File: src/rtl/frame_scrambler.sv
// rtl/frame_scrambler.sv - per-frame seeded byte scrambler with a single registered output stage
// Define FRAME_SCRAMBLER_HDR_EN to emit the SYNC/seed header; the default build is header-less.
module frame_scrambler (
  input  logic       clk1,
  input  logic       rst,
  input  logic [7:0] pattern_in,
  input  logic [7:0] s_data,
  input  logic       s_valid,
  input  logic       s_last,
  output logic       s_ready,
  output logic [7:0] m_data,
  output logic       m_valid,
  output logic       m_last,
  input  logic       m_ready,
  output logic [7:0] frame_cnt
);

`ifdef FRAME_SCRAMBLER_HDR_EN
  localparam logic [7:0] SYNC_BYTE = 8'hA5;
`else
  logic unused_pattern;
  assign unused_pattern = ^pattern_in;
`endif

  localparam logic [7:0] KEY_INIT = 8'h01;

  typedef enum logic [1:0] {
    ST_IDLE    = 2'd0,
    ST_SEED    = 2'd1,
    ST_PAYLOAD = 2'd2
  } state_t;

  state_t     state_q, state_d;
  logic [7:0] key_q, key_d;
  logic [7:0] m_data_q, m_data_d;
  logic       m_valid_q, m_valid_d;
  logic       m_last_q, m_last_d;
  logic [7:0] frame_cnt_q, frame_cnt_d;
  logic       or_free;
  logic       load;
  logic [7:0] payload_key;

  function automatic logic [7:0] step(input logic [7:0] k);
    return {k[6:0], k[0] ^ k[1] ^ k[2] ^ k[7]};
  endfunction

  assign or_free = !m_valid_q || m_ready;

  always_comb begin
    state_d     = state_q;
    key_d       = key_q;
    m_data_d    = m_data_q;
    m_last_d    = m_last_q;
    frame_cnt_d = frame_cnt_q;
    load        = 1'b0;
    s_ready     = 1'b0;
    payload_key = key_q;

    case (state_q)
      ST_IDLE: begin
`ifdef FRAME_SCRAMBLER_HDR_EN
        // The pending input byte only triggers the header; it is consumed later in PAYLOAD.
        if (s_valid && or_free) begin
          load     = 1'b1;
          m_data_d = SYNC_BYTE;
          m_last_d = 1'b0;
          key_d    = (pattern_in == 8'h00) ? KEY_INIT : pattern_in;
          state_d  = ST_SEED;
        end
`else
        s_ready     = or_free;
        payload_key = KEY_INIT;
`endif
      end
      ST_SEED: begin
        if (or_free) begin
          load     = 1'b1;
          m_data_d = key_q;
          m_last_d = 1'b0;
          state_d  = ST_PAYLOAD;
        end
      end
      ST_PAYLOAD: s_ready = or_free;
      default:    state_d = ST_IDLE;
    endcase

    if (s_valid && s_ready) begin
      load     = 1'b1;
      m_data_d = s_data ^ payload_key;
      m_last_d = s_last;
      key_d    = step(payload_key);
      state_d  = s_last ? ST_IDLE : ST_PAYLOAD;
      if (s_last) begin
        frame_cnt_d = frame_cnt_q + 8'd1;
      end
    end

    m_valid_d = load || (m_valid_q && !m_ready);
  end

  always_ff @(posedge clk1) begin
    if (rst) begin
      state_q     <= ST_IDLE;
      key_q       <= KEY_INIT;
      m_data_q    <= 8'h00;
      m_valid_q   <= 1'b0;
      m_last_q    <= 1'b0;
      frame_cnt_q <= 8'h00;
    end else begin
      state_q     <= state_d;
      key_q       <= key_d;
      m_data_q    <= m_data_d;
      m_valid_q   <= m_valid_d;
      m_last_q    <= m_last_d;
      frame_cnt_q <= frame_cnt_d;
    end
  end

  assign m_data    = m_data_q;
  assign m_valid   = m_valid_q;
  assign m_last    = m_last_q;
  assign frame_cnt = frame_cnt_q;

endmodule

File: config.mk
export PLATFORM = asap7
export DESIGN_NAME = frame_scrambler
export DESIGN_NICKNAME = d
export VERILOG_FILES = /design/src/rtl/frame_scrambler.sv
export SDC_FILE = /design/constraint.sdc
export NUM_CORES = 1
export LEC_CHECK = 0
export BUFFER_PORTS_ARGS = -buffer_cell BUFx2_ASAP7_75t_R
export CAP_MARGIN = 20
export CORE_MARGIN = 1.5
export CORE_UTILIZATION = 52
export CORNER = TC
export CTS_CLUSTER_SIZE = 30
export DETAILED_ROUTE_END_ITERATION = 8
export PLACE_DENSITY = 0.78
export SYNTH_ARGS = -nofsm -noshare
export SYNTH_HDL_FRONTEND = slang
export SYNTH_SLANG_ARGS = --single-unit
File: constraint.sdc
# times in ps, capacitances in fF
create_clock -name clk1 -period 260 [get_ports clk1]
set_input_delay 26 -clock clk1 [delete_from_list [all_inputs] [get_ports clk1]]
set_output_delay 26 -clock clk1 [all_outputs]
set_load 2 [all_outputs]
File: asap7_excerpts/config.mk
# Excerpt of asap7/config.mk
# A value set with ?= is a default, which the design's own settings replace.
export DONT_USE_CELLS          = *x1p*_ASAP7* *xp*_ASAP7*
export DONT_USE_CELLS          += SDF* ICG*
export IO_PLACER_H             ?= M4
export IO_PLACER_V             ?= M5
export MIN_ROUTING_LAYER       ?= M2
export MIN_CLK_ROUTING_LAYER   ?= M4
export MAX_ROUTING_LAYER       ?= M7
File: asap7_excerpts/tech.lef
# Excerpt of asap7/lef/asap7_tech_1x_201209.lef
LAYER M1
  TYPE ROUTING ;
  DIRECTION VERTICAL ;
  PITCH 0.036 ;
  WIDTH 0.018 ;
END M1
LAYER M2
  TYPE ROUTING ;
  DIRECTION HORIZONTAL ;
  WIDTH 0.018 ;
  PITCH 0.045 0.036 ;
END M2
LAYER M3
  TYPE ROUTING ;
  DIRECTION VERTICAL ;
  PITCH 0.036 ;
  WIDTH 0.018 ;
END M3
LAYER M4
  TYPE ROUTING ;
  DIRECTION HORIZONTAL ;
  PITCH 0.048 ;
  WIDTH 0.024 ;
END M4
LAYER M5
  TYPE ROUTING ;
  DIRECTION VERTICAL ;
  PITCH 0.048 ;
  WIDTH 0.024 ;
END M5
LAYER M6
  TYPE ROUTING ;
  DIRECTION HORIZONTAL ;
  PITCH 0.064 ;
  WIDTH 0.032 ;
END M6
LAYER M7
  TYPE ROUTING ;
  DIRECTION VERTICAL ;
  PITCH 0.064 ;
  WIDTH 0.032 ;
  TYPE ROUTING ;
  DIRECTION VERTICAL ;
END M7
# Excerpt of asap7/lef/asap7sc7p5t_28_R_1x_220121a.lef
SITE asap7sc7p5t
  CLASS CORE ;
  SIZE 0.054 BY 0.270 ;
END asap7sc7p5t
File: asap7_excerpts/setRC.tcl
# Excerpt of asap7/setRC.tcl
# kohm/um and fF/um, for estimates until the routed wires are extracted.
set_layer_rc -layer M2 -resistance 4.62311E-02 -capacitance 1.84542E-01
set_layer_rc -layer M3 -resistance 3.63251E-02 -capacitance 1.53955E-01
set_layer_rc -layer M4 -resistance 2.03083E-02 -capacitance 1.89434E-01
set_layer_rc -layer M5 -resistance 1.93005E-02 -capacitance 1.71593E-01
set_layer_rc -layer M6 -resistance 1.18619E-02 -capacitance 1.76146E-01
set_layer_rc -layer M7 -resistance 1.25311E-02 -capacitance 1.47030E-01
set_wire_rc -signal -resistance 3.23151E-02 -capacitance 1.73323E-01
set_wire_rc -clock -resistance 5.13971E-02 -capacitance 1.44549E-01
File: asap7_excerpts/cells.lib
/* An excerpt, not the whole library; the values are those that the flow read. It holds, for a
   selection of cell families, the type with the most total area after synthesis (run 1). It also
   covers part of the worst setup path after layout (run 1). Some of that path's arcs have their
   delay table, in full. Where several tables fit an arc's edges, the slowest sets its delay; tables
   that set no delay on this path are left out. All files have the units and conditions of the
   first. Everything else is left out. */
/* asap7/lib/NLDM/asap7sc7p5t_AO_RVT_TT_nldm_211120.lib.gz */
library (asap7sc7p5t_AO_RVT_TT_nldm_211120) {
  delay_model : table_lookup;
  capacitive_load_unit (1,ff);
  leakage_power_unit : "1pW";
  time_unit : "1ps";
  voltage_unit : "1V";
  input_threshold_pct_fall : 50;
  input_threshold_pct_rise : 50;
  nom_temperature : 25;
  nom_voltage : 0.7;
  output_threshold_pct_fall : 50;
  output_threshold_pct_rise : 50;
  slew_lower_threshold_pct_fall : 10;
  slew_lower_threshold_pct_rise : 10;
  slew_upper_threshold_pct_fall : 90;
  slew_upper_threshold_pct_rise : 90;
  operating_conditions (PVT_0P7V_25C) {
    process : 1;
    temperature : 25;
    voltage : 0.7;
  }
  lu_table_template (delay_template_7x7_x1) {
    variable_1 : input_net_transition;
    variable_2 : total_output_net_capacitance;
  }
  cell (AO21x1_ASAP7_75t_R) {
    area : 0.08748;
    pin (Y) {
      direction : output;
      function : "(A1 * A2) + (B)";
      timing () {
        related_pin : "B";
        timing_sense : positive_unate;
        timing_type : combinational;
        when : "(!A1 * A2)";
        cell_rise (delay_template_7x7_x1) {
          index_1 ("5, 10, 20, 40, 80, 160, 320");
          index_2 ("0.72, 1.44, 2.88, 5.76, 11.52, 23.04, 46.08");
          values ( \
            "13.7514, 16.8361, 22.6744, 34.1131, 56.8478, 102.229, 192.947", \
            "15.5146, 18.6053, 24.4576, 35.9069, 58.6537, 104.035, 194.757", \
            "18.483, 21.5831, 27.4473, 38.9215, 61.6826, 107.088, 197.803", \
            "22.6296, 25.7789, 31.7062, 43.225, 65.9805, 111.4, 202.116", \
            "28.2606, 31.4882, 37.377, 48.9099, 71.7842, 117.224, 207.939", \
            "35.554, 38.9825, 44.9759, 56.4801, 79.2972, 124.937, 215.767", \
            "44.4972, 48.3504, 54.6345, 66.1689, 88.9844, 134.457, 225.524" \
          );
        }
      }
    }
    pin (A1) {
      direction : input;
      capacitance : 0.556025;
      rise_capacitance : 0.556025;
      fall_capacitance : 0.547479;
    }
    pin (A2) {
      direction : input;
      capacitance : 0.57002;
      rise_capacitance : 0.57002;
      fall_capacitance : 0.56961;
    }
    pin (B) {
      direction : input;
      capacitance : 0.570737;
      rise_capacitance : 0.56451;
      fall_capacitance : 0.570737;
    }
  }
  cell (AOI211x1_ASAP7_75t_R) {
    area : 0.17496;
    leakage_power () {
      value : 89.8689;
    }
    pin (Y) {
      direction : output;
      function : "(!A1 * !B * !C) + (!A2 * !B * !C)";
    }
    pin (A1) {
      direction : input;
      capacitance : 0.821352;
      rise_capacitance : 0.813361;
      fall_capacitance : 0.821352;
    }
    pin (A2) {
      direction : input;
      capacitance : 0.905058;
      rise_capacitance : 0.889274;
      fall_capacitance : 0.905058;
    }
    pin (B) {
      direction : input;
      capacitance : 0.880672;
      rise_capacitance : 0.866963;
      fall_capacitance : 0.880672;
    }
    pin (C) {
      direction : input;
      capacitance : 0.96419;
      rise_capacitance : 0.96419;
      fall_capacitance : 0.96351;
    }
  }
}
/* asap7/lib/NLDM/asap7sc7p5t_OA_RVT_TT_nldm_211120.lib.gz */
library (asap7sc7p5t_OA_RVT_TT_nldm_211120) {
  lu_table_template (delay_template_7x7_x1) {
    variable_1 : input_net_transition;
    variable_2 : total_output_net_capacitance;
  }
  cell (OA211x2_ASAP7_75t_R) {
    area : 0.11664;
    leakage_power () {
      value : 158.446;
    }
    pin (Y) {
      direction : output;
      function : "(A1 * B * C) + (A2 * B * C)";
      timing () {
        related_pin : "A1";
        timing_sense : positive_unate;
        timing_type : combinational;
        cell_rise (delay_template_7x7_x1) {
          index_1 ("5, 10, 20, 40, 80, 160, 320");
          index_2 ("1.44, 2.88, 5.76, 11.52, 23.04, 46.08, 92.16");
          values ( \
            "26.0492, 30.1948, 37.1163, 49.3414, 72.4842, 118.121, 209.116", \
            "27.4444, 31.5952, 38.5085, 50.7298, 73.8825, 119.529, 210.524", \
            "30.5091, 34.6449, 41.5378, 53.7815, 76.9395, 122.585, 213.587", \
            "36.2462, 40.3988, 47.3054, 59.5607, 82.7075, 128.369, 219.378", \
            "44.6327, 48.8613, 55.8159, 68.2865, 91.5128, 137.177, 228.186", \
            "55.7245, 60.074, 67.189, 79.3784, 102.921, 148.786, 239.724", \
            "69.3454, 74.2282, 81.7586, 94.1657, 117.352, 162.999, 254.447" \
          );
        }
      }
    }
    pin (A1) {
      direction : input;
      capacitance : 0.488092;
      rise_capacitance : 0.483123;
      fall_capacitance : 0.488092;
    }
    pin (A2) {
      direction : input;
      capacitance : 0.516908;
      rise_capacitance : 0.516651;
      fall_capacitance : 0.516908;
    }
    pin (B) {
      direction : input;
      capacitance : 0.393812;
      rise_capacitance : 0.393812;
      fall_capacitance : 0.387549;
    }
    pin (C) {
      direction : input;
      capacitance : 0.404454;
      rise_capacitance : 0.404454;
      fall_capacitance : 0.395856;
    }
  }
}
/* asap7/lib/NLDM/asap7sc7p5t_SEQ_RVT_TT_nldm_220123.lib */
library (asap7sc7p5t_SEQ_RVT_TT_nldm_220123) {
  cell (DFFHQNx1_ASAP7_75t_R) {
    area : 0.2916;
    leakage_power () {
      value : 229.737;
    }
    pin (QN) {
      direction : output;
      function : "IQN";
    }
    pin (CLK) {
      direction : input;
      capacitance : 0.474736;
      rise_capacitance : 0.474467;
      fall_capacitance : 0.474736;
    }
    pin (D) {
      direction : input;
      capacitance : 0.558822;
      rise_capacitance : 0.558822;
      fall_capacitance : 0.555706;
    }
    ff (IQN,IQNN) {
      clocked_on : "CLK";
      next_state : "!D";
    }
  }
}
/* asap7/lib/NLDM/asap7sc7p5t_SIMPLE_RVT_TT_nldm_211120.lib.gz */
library (asap7sc7p5t_SIMPLE_RVT_TT_nldm_211120) {
  lu_table_template (delay_template_7x7_x1) {
    variable_1 : input_net_transition;
    variable_2 : total_output_net_capacitance;
  }
  cell (AND5x1_ASAP7_75t_R) {
    area : 0.11664;
    pin (Y) {
      direction : output;
      function : "(A * B * C * D * E)";
      timing () {
        related_pin : "E";
        timing_sense : positive_unate;
        timing_type : combinational;
        cell_rise (delay_template_7x7_x1) {
          index_1 ("5, 10, 20, 40, 80, 160, 320");
          index_2 ("5.76, 11.52, 23.04, 46.08, 92.16, 184.32, 368.64");
          values ( \
            "60.6385, 84.1885, 129.857, 220.712, 402.285, 765.358, 1491.16", \
            "61.6169, 85.1596, 130.832, 221.673, 403.258, 766.331, 1492.13", \
            "63.2084, 86.7433, 132.407, 223.264, 404.848, 767.922, 1493.72", \
            "65.7611, 89.3145, 134.986, 225.854, 407.423, 770.498, 1496.3", \
            "69.8445, 93.4479, 139.169, 230.035, 411.609, 774.541, 1500.48", \
            "75.2529, 99.0913, 145.077, 236.026, 417.502, 780.467, 1506.36", \
            "82.703, 106.835, 152.879, 243.945, 425.784, 788.803, 1514.52" \
          );
        }
      }
    }
    pin (A) {
      direction : input;
      capacitance : 0.515454;
      rise_capacitance : 0.513543;
      fall_capacitance : 0.515454;
    }
    pin (B) {
      direction : input;
      capacitance : 0.467662;
      rise_capacitance : 0.467662;
      fall_capacitance : 0.45698;
    }
    pin (C) {
      direction : input;
      capacitance : 0.466734;
      rise_capacitance : 0.466734;
      fall_capacitance : 0.454886;
    }
    pin (D) {
      direction : input;
      capacitance : 0.468173;
      rise_capacitance : 0.468173;
      fall_capacitance : 0.455267;
    }
    pin (E) {
      direction : input;
      capacitance : 0.505024;
      rise_capacitance : 0.505024;
      fall_capacitance : 0.491115;
    }
  }
  cell (NAND2x1_ASAP7_75t_R) {
    area : 0.08748;
    leakage_power () {
      value : 91.2355;
    }
    pin (Y) {
      direction : output;
      function : "(!A) + (!B)";
    }
    pin (A) {
      direction : input;
      capacitance : 0.990183;
      rise_capacitance : 0.990183;
      fall_capacitance : 0.953971;
    }
    pin (B) {
      direction : input;
      capacitance : 0.990331;
      rise_capacitance : 0.988843;
      fall_capacitance : 0.990331;
    }
  }
  cell (XNOR2x2_ASAP7_75t_R) {
    area : 0.16038;
    leakage_power () {
      value : 236.537;
    }
    pin (Y) {
      direction : output;
      function : "(A * B) + (!A * !B)";
    }
    pin (A) {
      direction : input;
      capacitance : 0.972655;
      rise_capacitance : 0.968393;
      fall_capacitance : 0.972655;
    }
    pin (B) {
      direction : input;
      capacitance : 0.940348;
      rise_capacitance : 0.940348;
      fall_capacitance : 0.83577;
    }
  }
}
Cells and area after synthesis (run 1), for the excerpt's cell types
{"cell_type": "DFFHQNx1", "count": 27, "total_area_um2": 7.873}
{"cell_type": "XNOR2x2", "count": 9, "total_area_um2": 1.443}
{"cell_type": "AOI211x1", "count": 7, "total_area_um2": 1.225}
{"cell_type": "OA211x2", "count": 10, "total_area_um2": 1.166}
{"cell_type": "NAND2x1", "count": 12, "total_area_um2": 1.050}
{"cell_type": "AO21x1", "count": 5, "total_area_um2": 0.437}
{"cell_type": "AND5x1", "count": 2, "total_area_um2": 0.233}
{"cell_type": "other types (14)", "count": 66, "total_area_um2": 5.190}
{"cell_type": "total", "count": 138, "total_area_um2": 18.619}

Slew, load and delay along the final worst setup path (run 1)
Extracted parasitics: loads include the wires, and delays are computed at the effective capacitance, not at the whole load.
{"block": "layout_path_start", "kind": "reg-to-reg", "launch_clock_arrival_ps": 51.4}
{"cell_type": "DFFHQNx1", "arc": "CLK -> QN", "edges": "rise -> rise", "input_wire_delay_ps": 0.0, "input_slew_ps": 46.5, "load_cap_fF": 1.18, "arc_delay_ps": 61.6, "t_out_ps": 113.0}
{"cell_type": "OA211x2", "arc": "A1 -> Y", "edges": "rise -> rise", "input_wire_delay_ps": 0.0, "input_slew_ps": 22.1, "load_cap_fF": 4.31, "arc_delay_ps": 38.3, "t_out_ps": 151.4}
{"cell_type": "AND5x1", "arc": "E -> Y", "edges": "rise -> rise", "input_wire_delay_ps": 0.7, "input_slew_ps": 27.8, "load_cap_fF": 4.26, "arc_delay_ps": 58.0, "t_out_ps": 210.0}
{"cell_type": "AND5x1", "arc": "D -> Y", "edges": "rise -> rise", "input_wire_delay_ps": 0.3, "input_slew_ps": 47.2, "load_cap_fF": 0.76, "arc_delay_ps": 46.5, "t_out_ps": 256.8}
{"cell_type": "AO21x1", "arc": "B -> Y", "edges": "rise -> rise", "input_wire_delay_ps": 0.1, "input_slew_ps": 17.1, "load_cap_fF": 0.84, "arc_delay_ps": 18.1, "t_out_ps": 275.0}
{"block": "layout_path_end", "arrival_time_ps": 275.1, "required_time_ps": 301.8, "path_slack_ps": 26.8}

==> results.md, run 1 <==
- In this run the cell area of the synthesized design comes to 18.6 sq um.
- The dominant cell type by count on the critical path is AND5x1.
- Summing all flip-flop and latch instances after layout gives around 7.9 sq um.
- The total global routing track utilization is between 5 and 6%.
- Once detailed placement completed, the half-perimeter wirelength came to 249 um.
- The startpoint identified for the worst register-to-register timing path is m_valid.
- The number of nets in the layout is 195.
- The flow ran to the end, and the final reports show no timing, DRC or antenna violations.
- For this run, the register share of the synthesized area comes to 42.3%.
- The master cell of the clock root buffer is BUFx2.
- The net switching power is about 66 uW.
- The critical path arrival is 275 ps.
- Clock tree synthesis inserted a total of 3 buffers.
- The startpoint identified for the worst hold timing path is s_last.
- The largest single stage delay on the critical path is 62 ps.
- Internal power comes to around 200 uW.
- The completed layout was analyzed and its total power is 271 uW.
- The area enclosed by the die boundary is a little over 80 sq um.
- Data on the critical path is required at its endpoint by 302 ps.
- A synthesized cell averages about 0.13 sq um.
- In this run the worst hold path is classified as in -> reg.
- The die boundary height is roughly 9 um.
- The switching portion of total power is 24.4%.
- The count of unique library cells instantiated by Yosys is 21.
- The post-detailed-route wirelength per cell is 1.49 um.
- In this run the count of I/O pins placed on the die edge is 40.
- The synthesis-stage register bit count is 27.
- In the finished design, the share of the clock period the worst path needs comes to between 80% and 90%.
- The largest vdd supply drop is 0.00364 V.
- The clock-pin slew on the worst setup and hold paths is 46 ps.
- For this run, the number of Yosys warnings is 1.
- Counting every net in the synthesized netlist gives 159.
- The gate count after technology mapping is 138.
- The maximum fanout encountered on the critical timing path is 6.
- The share of async-settable or async-resettable flops after synthesis is 0%.
- In this run the remaining antenna-violating nets after routing total 0.
- The number of placement rows is 21.
- The via count of the first global-routing pass is ~1300.
- The part of the power in the clock network is 32.7%.
- In this run, the number of DRC markers left after iteration 0 of detailed routing was 24.
- In the synthesized netlist the dominant register cell turns out to be DFFHQNx1.
- In this run the tightest slew margin relative to its limit is between 60 and 70%.
- The number of failing hold endpoints at the final stage was 0.
- The leakage power summed over all cells is 0.0187 uW.
- In this run, the combinational gates consume 16.9% of the power.
- The total overflow left after global routing is 0.
- The cell accounting for the most synthesized area is DFFHQNx1.
- OpenSTA, run right after detailed placement, puts the worst setup slack at 29.2 ps.
- Timing would allow up to 4290 MHz.
- The first TritonRoute pass finished after 3 iterations.
- The filler cell count in the final layout is 190.
- Setup repair after global routing left no endpoint under its margin.
- In this run the biggest area consumer among cell types represents between 40 and 50% of the synthesized area.
- The wire length after detailed routing is 320 um.
- Entering global routing, the biggest net connects 27 pins.
- DFFHQNx1 is the most common cell in the netlist.
- TritonCTS built the clock tree.
- The number of I/O port buffers is 31.
- At the pin with the least slew margin, the transition time is between 90 and 100 ps.
- Sorting the synthesized cells by how often they occur yields DFFHQNx1 (27), INVx1 (23), NAND2x1 (12), OA211x2 (10), OR2x2 (10).
- The power per cell area is ~12000 nW/um^2.
- The number of DRC violations after detailed routing is 0.
- The setup skew after layout is 5.30 ps.
- The final number of setup-violating endpoints is 0.
- The H-tree level count is 1.
- Gates resized during post-CTS repair numbered 0.
- The worst setup path is launched from a register.
- Sorting the synthesized cells by area gives the leading types as DFFHQNx1 (42%), XNOR2x2 (7.8%), AOI211x1 (6.6%).
- The startpoint of the most critical setup path is m_valid.
- The buffer depth of the longest clock path is 2.
- The worst-path cell with the longest stage delay is DFFHQNx1.
- The initial utilization of the core area, before any placement, comes to 55.3%.
- The endpoint class of the critical path is a register.
- Sequential cells account for 50.3% of the total power.
- The critical path is of the reg -> reg type.
- The latest clock arrival within the worst-skew pair is 52 ps.
- The total core area is 33.7 sq um.
- The signal on the critical path passes through OA211x2, AND5x1, AND5x1, AO21x1.
- The number of antenna repair diodes is 0.
- The congestion estimate from routability-driven global placement came to 0.464.
- After detailed placement, the total cell area comes to between 20 and 25 sq um.
- The clock sink count is 27.
- The worst path meets setup with between 20 and 30 ps of slack.
- In the final timing run, aggregate negative setup slack is 0 ps.
- The shortest period the worst path allows is ~230 ps.
- The final max-slew violation count came to 0.
- The max-cap violation count is 0.
- The floorplan step set the die width to approximately 9 um.
- Of the cells placed in the final design, the portion with a size suffix greater than 1 is 46.8%.
- The first global-routing pass estimated 539 um of wire.
- The total vias in the final route is 1265.
- Using the TritonRoute via totals, the vias-per-cell ratio works out to 5.88.
- The multi-input combinational cells in the finished layout cover a total of 9.30 sq um.
- The area growth from synthesis to final layout is 22.5%.
- With fillers left out, the area of the finished cells amounts to 22.8 sq um.
state kept, by name, summed over array words and instances (netlist names):
register	count
frame_cnt	8
key_q	8
m_data	8
m_last	1
m_valid	1
state_q	1
metal layers:
metal	vias up	wire length (um)	GRT usage [%]
M7	-	0	0
M6	0	0	0
M5	0	14	2.11
M4	22	29	1.98
M3	62	160	11.0
M2	656	115	10.3
M1	525	-	-
placed cells by master (no fill, tap or decap):
cell and n:
OAI22x1 1, OR2x2 10, OA21x2 5, XNOR2x2 9, DFFHQNx1 27, AOI211x1 7, AO21x1 5, NAND2x1 12
BUFx2 37, OA211x2 10, OAI21x1 2, NOR2x1 2, INVx1 23, AND4x1 1, BUFx3 3, AND2x2 4
OR5x1 2, AND3x1 4, AOI21x1 3, BUFx24 1, OR4x1 1, AND5x1 2, XOR2x2 2
path summary, 6_finish.rpt:
kind,slack [ps],cells past startpoint,endpoint
worst max register to register,27,4,frame_cnt[7]
worst max-delay path,27,4,frame_cnt[7]
worst min register to register,54,1,frame_cnt[3]
worst min-delay path,12,3,state_q[1]
cells by family (layout without fill, tap and decap cells):
logic type             count (synthesis)  in the layout  synth area share, %
XOR/XNOR                              11             11                 9.48
flip-flops                            27             27                 42.3
buffers and inverters                 29             64                 7.75
AND/OR/NAND/NOR                       38             38                 18.6
AO/OA/AOI/OAI                         33             33                 21.8
worst max-delay path: cells and delay by family (launching register included):
family          cells  cell delay (ps)
flops               1               62
simple gates        2              105
compound gates      2               56
area by class of cell:
class / count / share of cell area (%)
Multi-Input combinational cell: 82 / 40.8
Inverter: 23 / 4.41
Timing Repair Buffer: 37 / 12.0
Clock buffer: 4 / 2.88
Tap cell: 42 / 5.37
Sequential cell: 27 / 34.5
power by group through the flow:
stage | clock network [uW] | logic [uW] | registers (uW)
after global placement | 0 | 44.8 | 142
after global routing | 92.7 | 48.5 | 137
after detailed placement | 0 | 45.5 | 142
final | 88.8 | 45.9 | 136
after floorplan | 0 | 35.0 | 141
after CTS | 89.5 | 46.4 | 136
metrics by stage:
step                      utilization (%)  std cells  hold slack [ps]
after detailed placement             65.1        208             56.0
after global routing                 67.7        215             12.2
after global placement               65.1        208             54.8
final                                67.7        215             11.8
after floorplan                         -        138             31.1
after CTS                            67.7        215             10.6
repair_timing:
action | CTS | global route
setup buffers | 0 | 0
hold buffers | 3 | 0
hold endpoints to repair | 7 | 0
(Power assumes the default switching activity.)
==> inputs of run 2 (changes only) <==
- REMOVE_ABC_BUFFERS: default -> 1
- TNS_END_PERCENT: default -> 50
==> run 2 against run 1 <==
Count of clock-buffer cells in the layout unchanged. Wire length is 4.7% lower. Core utilization fell by 1.0 points. Global-route usage is 0.34 points lower. Flip-flop and latch count unchanged. Clock skew decreased by 0.45 ps. Critical path type unchanged. Largest power group unchanged.
==> results.md, run 2 (synthesis results as in run 1) <==
- The number of failing hold endpoints at the final stage came to 0 (unchanged).
- The leakage power summed over all cells came to 0.0181 uW (-3.2%).
- The post-detailed-placement half-perimeter wirelength came to 240 um (-3.6%).
- The shortest period the worst path allows is 230 ps (-3.62 ps).
- The worst setup path is launched from a register.
- The maximum fanout encountered on the critical timing path is 6 (unchanged).
- The total vias in the final route is 1235 (-2.4%).
- The via count of the first global-routing pass is 1230 (-2.4%).
- The max-cap violation count is 0 (unchanged).
- In the layout the commonest cells are BUFx2 (37), DFFHQNx1 (27), INVx1 (23), NAND2x1 (12).
- By startpoint and endpoint, the worst setup path is classified as reg -> reg.
- The setup skew after layout is 4.86 ps (-0.445 ps).
- The maximum number of pins on one net before global-route repair is 27 (unchanged).
- The clock sink count is 27 (unchanged).
- For this design, the slowest cell found on the critical path is DFFHQNx1.
- The largest vdd supply drop is 0.00322 V (-12%).
- The worst relative slew slack came to 71.3% (+1.3 points).
- The number of placement rows is 21 (unchanged).
- The number of DRC violations after detailed routing is 0 (unchanged).
- The antenna violation net count after detailed routing is 0 (unchanged).
- The total M4 wirelength after detailed routing is 25 um (-14%).
- The number of buffers created by CTS came to 3 (unchanged).
- The number of antenna repair diodes is 0 (unchanged).
- The total routed wire length on the M2 layer is 117 um (+1.7%).
- The placed standard-cell area is 22.0 sq um (+0.40%).
- The wire length after detailed routing came to 305 um (-4.7%).
- The worst setup path is captured at a register.
- The critical path arrival is 273 ps (-2 ps).
- The worst hold margin is 2.08 ps (-9.74 ps).
- The library cell used most frequently in the layout, excluding fill and tap cells, is BUFx2.
- The latest clock arrival within the worst-skew pair is 50 ps (-2 ps).
- The buffer depth of the longest clock path is 2 (unchanged).
- From synthesis to final layout, the design area changed by 20.6%.
- The clock-pin slew on the worst setup and hold paths came to 44 ps (-3 ps).
- The total core area came to 33.7 sq um (unchanged).
- The area enclosed by the die boundary is 80.7 sq um (unchanged).
- The achievable frequency is 4360 MHz (+1.6%).
- Walking the worst path, the cells encountered are OA211x2, AND5x1, AND5x1, AO21x1.
- The run finished with clean final reports.
- The share of cells above drive strength 1 was 46.8% (unchanged).
- In this run the clock root is driven by a BUFx2.
- The number of top-level pins is 40 (unchanged).
- The average via count per standard cell is 5.74 (-2.4%).
- The H-tree level count is 1 (unchanged).
- The total length of routed M3 wires was 143 um (-11%).
- The transition at the pin with the smallest max-transition slack came to 92.0 ps (-4.23 ps).
- The required arrival time at the worst endpoint came to 304 ps (+2 ps).
- The die boundary width is 8.98 um (unchanged).
- The post-detailed-route wirelength per cell is 1.42 um (-4.7%).
- The setup total negative slack is 0 ps (unchanged).
- The maximum single-stage delay on the critical path is 62 ps (about the same).
- The power per cell area is 10400 nW/um^2 (-13%).
- The total global routing track utilization is 4.90% (-0.34 points).
- The part of the cycle the worst path needs is 88.3% (-1.4 points).
- The total iterations of the first detailed-routing run was 2 (-1).
- The weighted congestion at the end of routability-driven global placement is 0.491 (+5.7%).
- The dominant cell type by count on the critical path is AND5x1.
- The number of I/O port buffers is 31 (unchanged).
- The path type of the worst min-delay path is in -> reg.
- The initial core utilization is 55.3% (unchanged).
- The total global routing overflow is 0 (unchanged).
- The final design instance area without fill is 22.5 sq um (-1.5%).
- Setup repair after global routing left no endpoint under its margin.
- The top metal layer carrying routed signals is M5.
- The wire length of the first global-routing pass came to 519 um (-3.7%).
- The number of nets in the layout came to 195 (unchanged).
- The final max-slew violation count came to 0 (unchanged).
- The final number of setup-violating endpoints is 0 (unchanged).
- TritonCTS built the clock tree.
- The number of DRC markers in iteration 0 is 10 (-58%).
- The die boundary height came to 8.98 um (unchanged).
- The number of buffers added for setup after CTS is 0 (unchanged).
==> run 2: changes by cell type in the layout (fill, tap and decap cells not counted) <==
cell,previous run,this run
BUFx24,1,0
BUFx3,3,4
==> run 2: routing by layer <==
metal / global-route usage [%] / vias up
M1: - / 525
M2: 9.25 / 632
M3: 10.3 / 59
M4: 2.14 / 19
M5: 2.11 / 0
M6: 0 / 0
M7: 0 / -
==> run 2: worst max-delay path: cells and delay by family, from the launching register on <==
| family | cells | cell delay (ps) |
|---|---|---|
| AND/OR/NAND/NOR | 2 | 104 |
| flip-flops | 1 | 62 |
| AO/OA/AOI/OAI | 2 | 56 |
==> run 2: area by class of cell <==
cell class	count	area, sq um
clock buffer	4	0.292
sequential	27	7.87
inverter	23	1.01
multi-input combinational	82	9.30
timing repair buffer	37	2.76
tap	42	1.22
fill	184	11.2
==> run 2: repair_timing <==
item	in CTS	in global routing
endpoints found under the hold margin	1	1
hold buffers	1	1
resized for setup	0	0
==> run 2: path summary, 6_finish.rpt <==
kind	slack, ps	to	cells past startpoint	from
setup / recovery	30	frame_cnt[7]	4	m_valid
hold / removal	2	m_valid	3	m_ready
setup reg to reg	30	frame_cnt[7]	4	m_valid
hold reg to reg	54	frame_cnt[3]	1	frame_cnt[3]
==> run 2: stage by stage <==
stage	total power, uW	setup WS (ps)	utilization [%]	instances
2_1_floorplan	173	-25.8	-	132
3_3_place_gp	187	34.2	65.4	209
3_5_place_dp	188	30.5	65.4	209
4_1_cts	234	31.3	66.5	214
5_1_grt	240	26.6	66.7	215
6_report	233	30.4	66.7	215
==> run 2: power by group <==
part / switching, uW / internal (uW)
combinational: 20.8 / 25.1
sequential: 6.43 / 130
clock: 34.7 / 15.8
total: 61.9 / 171
==> inputs of run 3 (changes only) <==
- RECOVER_POWER: default -> 25
==> run 3 against run 2 <==
Count of clock-buffer cells in the layout unchanged. Largest power group unchanged. Global-route usage stayed put. Highest routed layer unchanged. Via count unchanged. Register-to-register slack hardly changed. Core utilization about the same. Die area is the same. Maximum frequency is 0.37% lower.
==> results.md, run 3 (synthesis results as in run 1) <==
- The number of I/O port buffers was 31 (unchanged).
- The achievable frequency is 4340 MHz (-0.37%).
- The via count of the first global-routing pass was 1230 (unchanged).
- The number of DRC markers in iteration 0 is 10 (unchanged).
- The wire length of the first global-routing pass is 519 um (unchanged).
- The placed standard-cell area is 22.0 sq um (unchanged).
- The number of top-level pins was 40 (unchanged).
- The count of instances resized after the clock tree is built is 0 (unchanged).
- The number of failing hold endpoints at the final stage is 0 (unchanged).
- The clock-pin slew on the worst setup and hold paths is 44 ps (about the same).
- The worst relative slew slack is 71.3% (unchanged).
- The die boundary width is 8.98 um (unchanged).
- The number of placed instances, taps included came to 209 (unchanged).
- The power per cell area came to 10400 nW/um^2 (about the same).
- The switching portion of total power is 26.6% (about the same).
- The internal cell power is 171 uW (about the same).
- The leakage power summed over all cells is 0.0181 uW (-0.23%).
- The number of antenna repair diodes is 0 (unchanged).
- The total iterations of the first detailed-routing run is 2 (unchanged).
- The final number of setup-violating endpoints is 0 (unchanged).
- The area enclosed by the die boundary is 80.7 sq um (unchanged).
- The number of placement rows came to 21 (unchanged).
- The final max-slew violation count was 0 (unchanged).
- The max-cap violation count was 0 (unchanged).
- The share of cells above drive strength 1 came to 46.8% (unchanged).
- The number of DRC violations after detailed routing is 0 (unchanged).
- The post-placement setup slack was 30.5 ps (unchanged).
- The tightest min-delay check is of the in -> reg type.
- The post-route total power is 233 uW (about the same).
- The die boundary height is 8.98 um (unchanged).
- The antenna violation net count after detailed routing came to 0 (unchanged).
- The maximum number of pins on one net before global-route repair is 27 (unchanged).
- The final design instance area without fill was 22.4 sq um (about the same).
- The clock sink count came to 27 (unchanged).
- The wire length after detailed routing is 305 um (unchanged).
- The filler cell count in the final layout is 185 (+0.54%).
- The latest clock arrival within the worst-skew pair was 50 ps (about the same).
- The maximum single-stage delay on the critical path is 62 ps (about the same).
- The initial core utilization came to 55.3% (unchanged).
- The shortest period the worst path allows came to 230 ps (+0.849 ps).
- The total global routing track utilization is 4.90% (unchanged).
- The transition at the pin with the smallest max-transition slack is 92.0 ps (unchanged).
- The least setup slack across all paths after layout is 29.5 ps (-0.849 ps).
- The H-tree level count was 1 (unchanged).
- The part of the power in the clock network is 21.7% (about the same).
- The number of nets in the layout is 195 (unchanged).
- The master cell of the clock root buffer is BUFx2.
- The total core area is 33.7 sq um (unchanged).
- The number of hold-repair buffers added at the cts stage is 1 (unchanged).
- The signal on the critical path passes through BUFx2, OAI21x1, OR5x1, OR5x1, AO21x1.
- The buffer depth of the longest clock path was 2 (unchanged).
- The weighted congestion at the end of routability-driven global placement is 0.491 (unchanged).
- The category of the most critical setup path is reg -> reg.
- The post-detailed-route wirelength per cell was 1.42 um (unchanged).
- The setup skew after layout is 4.86 ps (unchanged).
- The part of the cycle the worst path needs is 88.6% (+0.33 points).
- The worst-path cell with the longest stage delay is DFFHQNx1.
- The flow ran to the end, and the final reports show no timing, DRC or antenna violations.
- The average via count per standard cell is 5.74 (unchanged).
- The post-detailed-placement half-perimeter wirelength is 240 um (unchanged).
- Setup repair after global routing left no endpoint under its margin.
- The total vias in the final route came to 1235 (unchanged).
- The dominant cell type by count on the critical path is OR5x1.
- The worst setup path is launched from a register.
- The critical path arrival is 287 ps (+13 ps).
- The number of buffers added for setup after CTS is 0 (unchanged).
- The largest vdd supply drop is 0.00322 V (about the same).
- TritonCTS built the clock tree.
- The area growth from synthesis to final layout came to 20.5% (about the same).
- The final non-filler cell total was 215 (unchanged).
- The maximum fanout encountered on the critical timing path is 3 (-3).
- The worst setup path is captured at a register.
- The part of the power in registers came to 58.6% (about the same).
- The top cell types in the final layout, fill and taps aside, are BUFx2 (38), DFFHQNx1 (27), INVx1 (23), NAND2x1 (12).
- The total global routing overflow is 0 (unchanged).
- The power share of the combinational group is 19.7% (about the same).
- The number of buffers created by CTS is 3 (unchanged).
- The required arrival time at the worst endpoint came to 316 ps (+13 ps).
- The most common cell after layout, fill and taps aside is BUFx2.
- The setup total negative slack came to 0 ps (unchanged).
- The net switching power is 61.9 uW (about the same).
-- run 3: cell types whose count changed in the layout (fill, tap and decap cells not counted) --
cell and delta:
BUFx2 +1, BUFx3 -1
-- run 3: worst paths after layout --
kind	startpoint	to	slack, ps	cells past startpoint
hold / removal	m_ready	m_valid	2	3
setup reg to reg	m_valid	frame_cnt[7]	30	5
setup / recovery	m_valid	frame_cnt[7]	30	5
hold reg to reg	frame_cnt[3]	frame_cnt[3]	54	1
-- run 3: area by class of cell --
class                   instances  area [sq um]  area share, %
clock buffers                   4         0.292           1.30
inverters                      23          1.01           4.48
multi-input cells              82          9.30           41.5
flip-flops and latches         27          7.87           35.1
well taps                      42          1.22           5.46
repair buffers                 37          2.74           12.2
-- run 3: power by group through the flow --
stage,Clock [uW],Combinational (uW),Sequential (uW)
finish,50.5,45.9,136
floorplan,0,32.1,141
CTS,51.1,46.3,136
global route,54.9,48.2,137
detailed placement,0,45.8,142
global placement,0,45.2,142
-- run 3: critical path, delay by kind of cell, from the launching register on --
| kind | cells | cell delay [ps] |
|---|---|---|
| buf+inv | 1 | 25 |
| simple gates | 2 | 111 |
| compound gates | 2 | 38 |
| flops | 1 | 62 |
-- run 3: per-stage QoR --
| stage | util (%) | hold WS, ps |
|---|---|---|
| 6_report | 66.6 | 2.08 |
| 5_1_grt | 66.6 | 0.849 |
| 4_1_cts | 66.5 | 0.202 |
| 3_5_place_dp | 65.4 | 56.0 |
| 3_3_place_gp | 65.4 | 54.8 |
| 2_1_floorplan | - | 20.7 |
-- run 3: routing by layer --
layer | global-route usage, % | wire length [um] | vias to the layer above
M7 | 0 | 0 | -
M2 | 9.25 | 117 | 632
M1 | - | - | 525
M5 | 2.11 | 18 | 0
M3 | 10.3 | 143 | 59
M6 | 0 | 0 | 0
M4 | 2.14 | 25 | 19
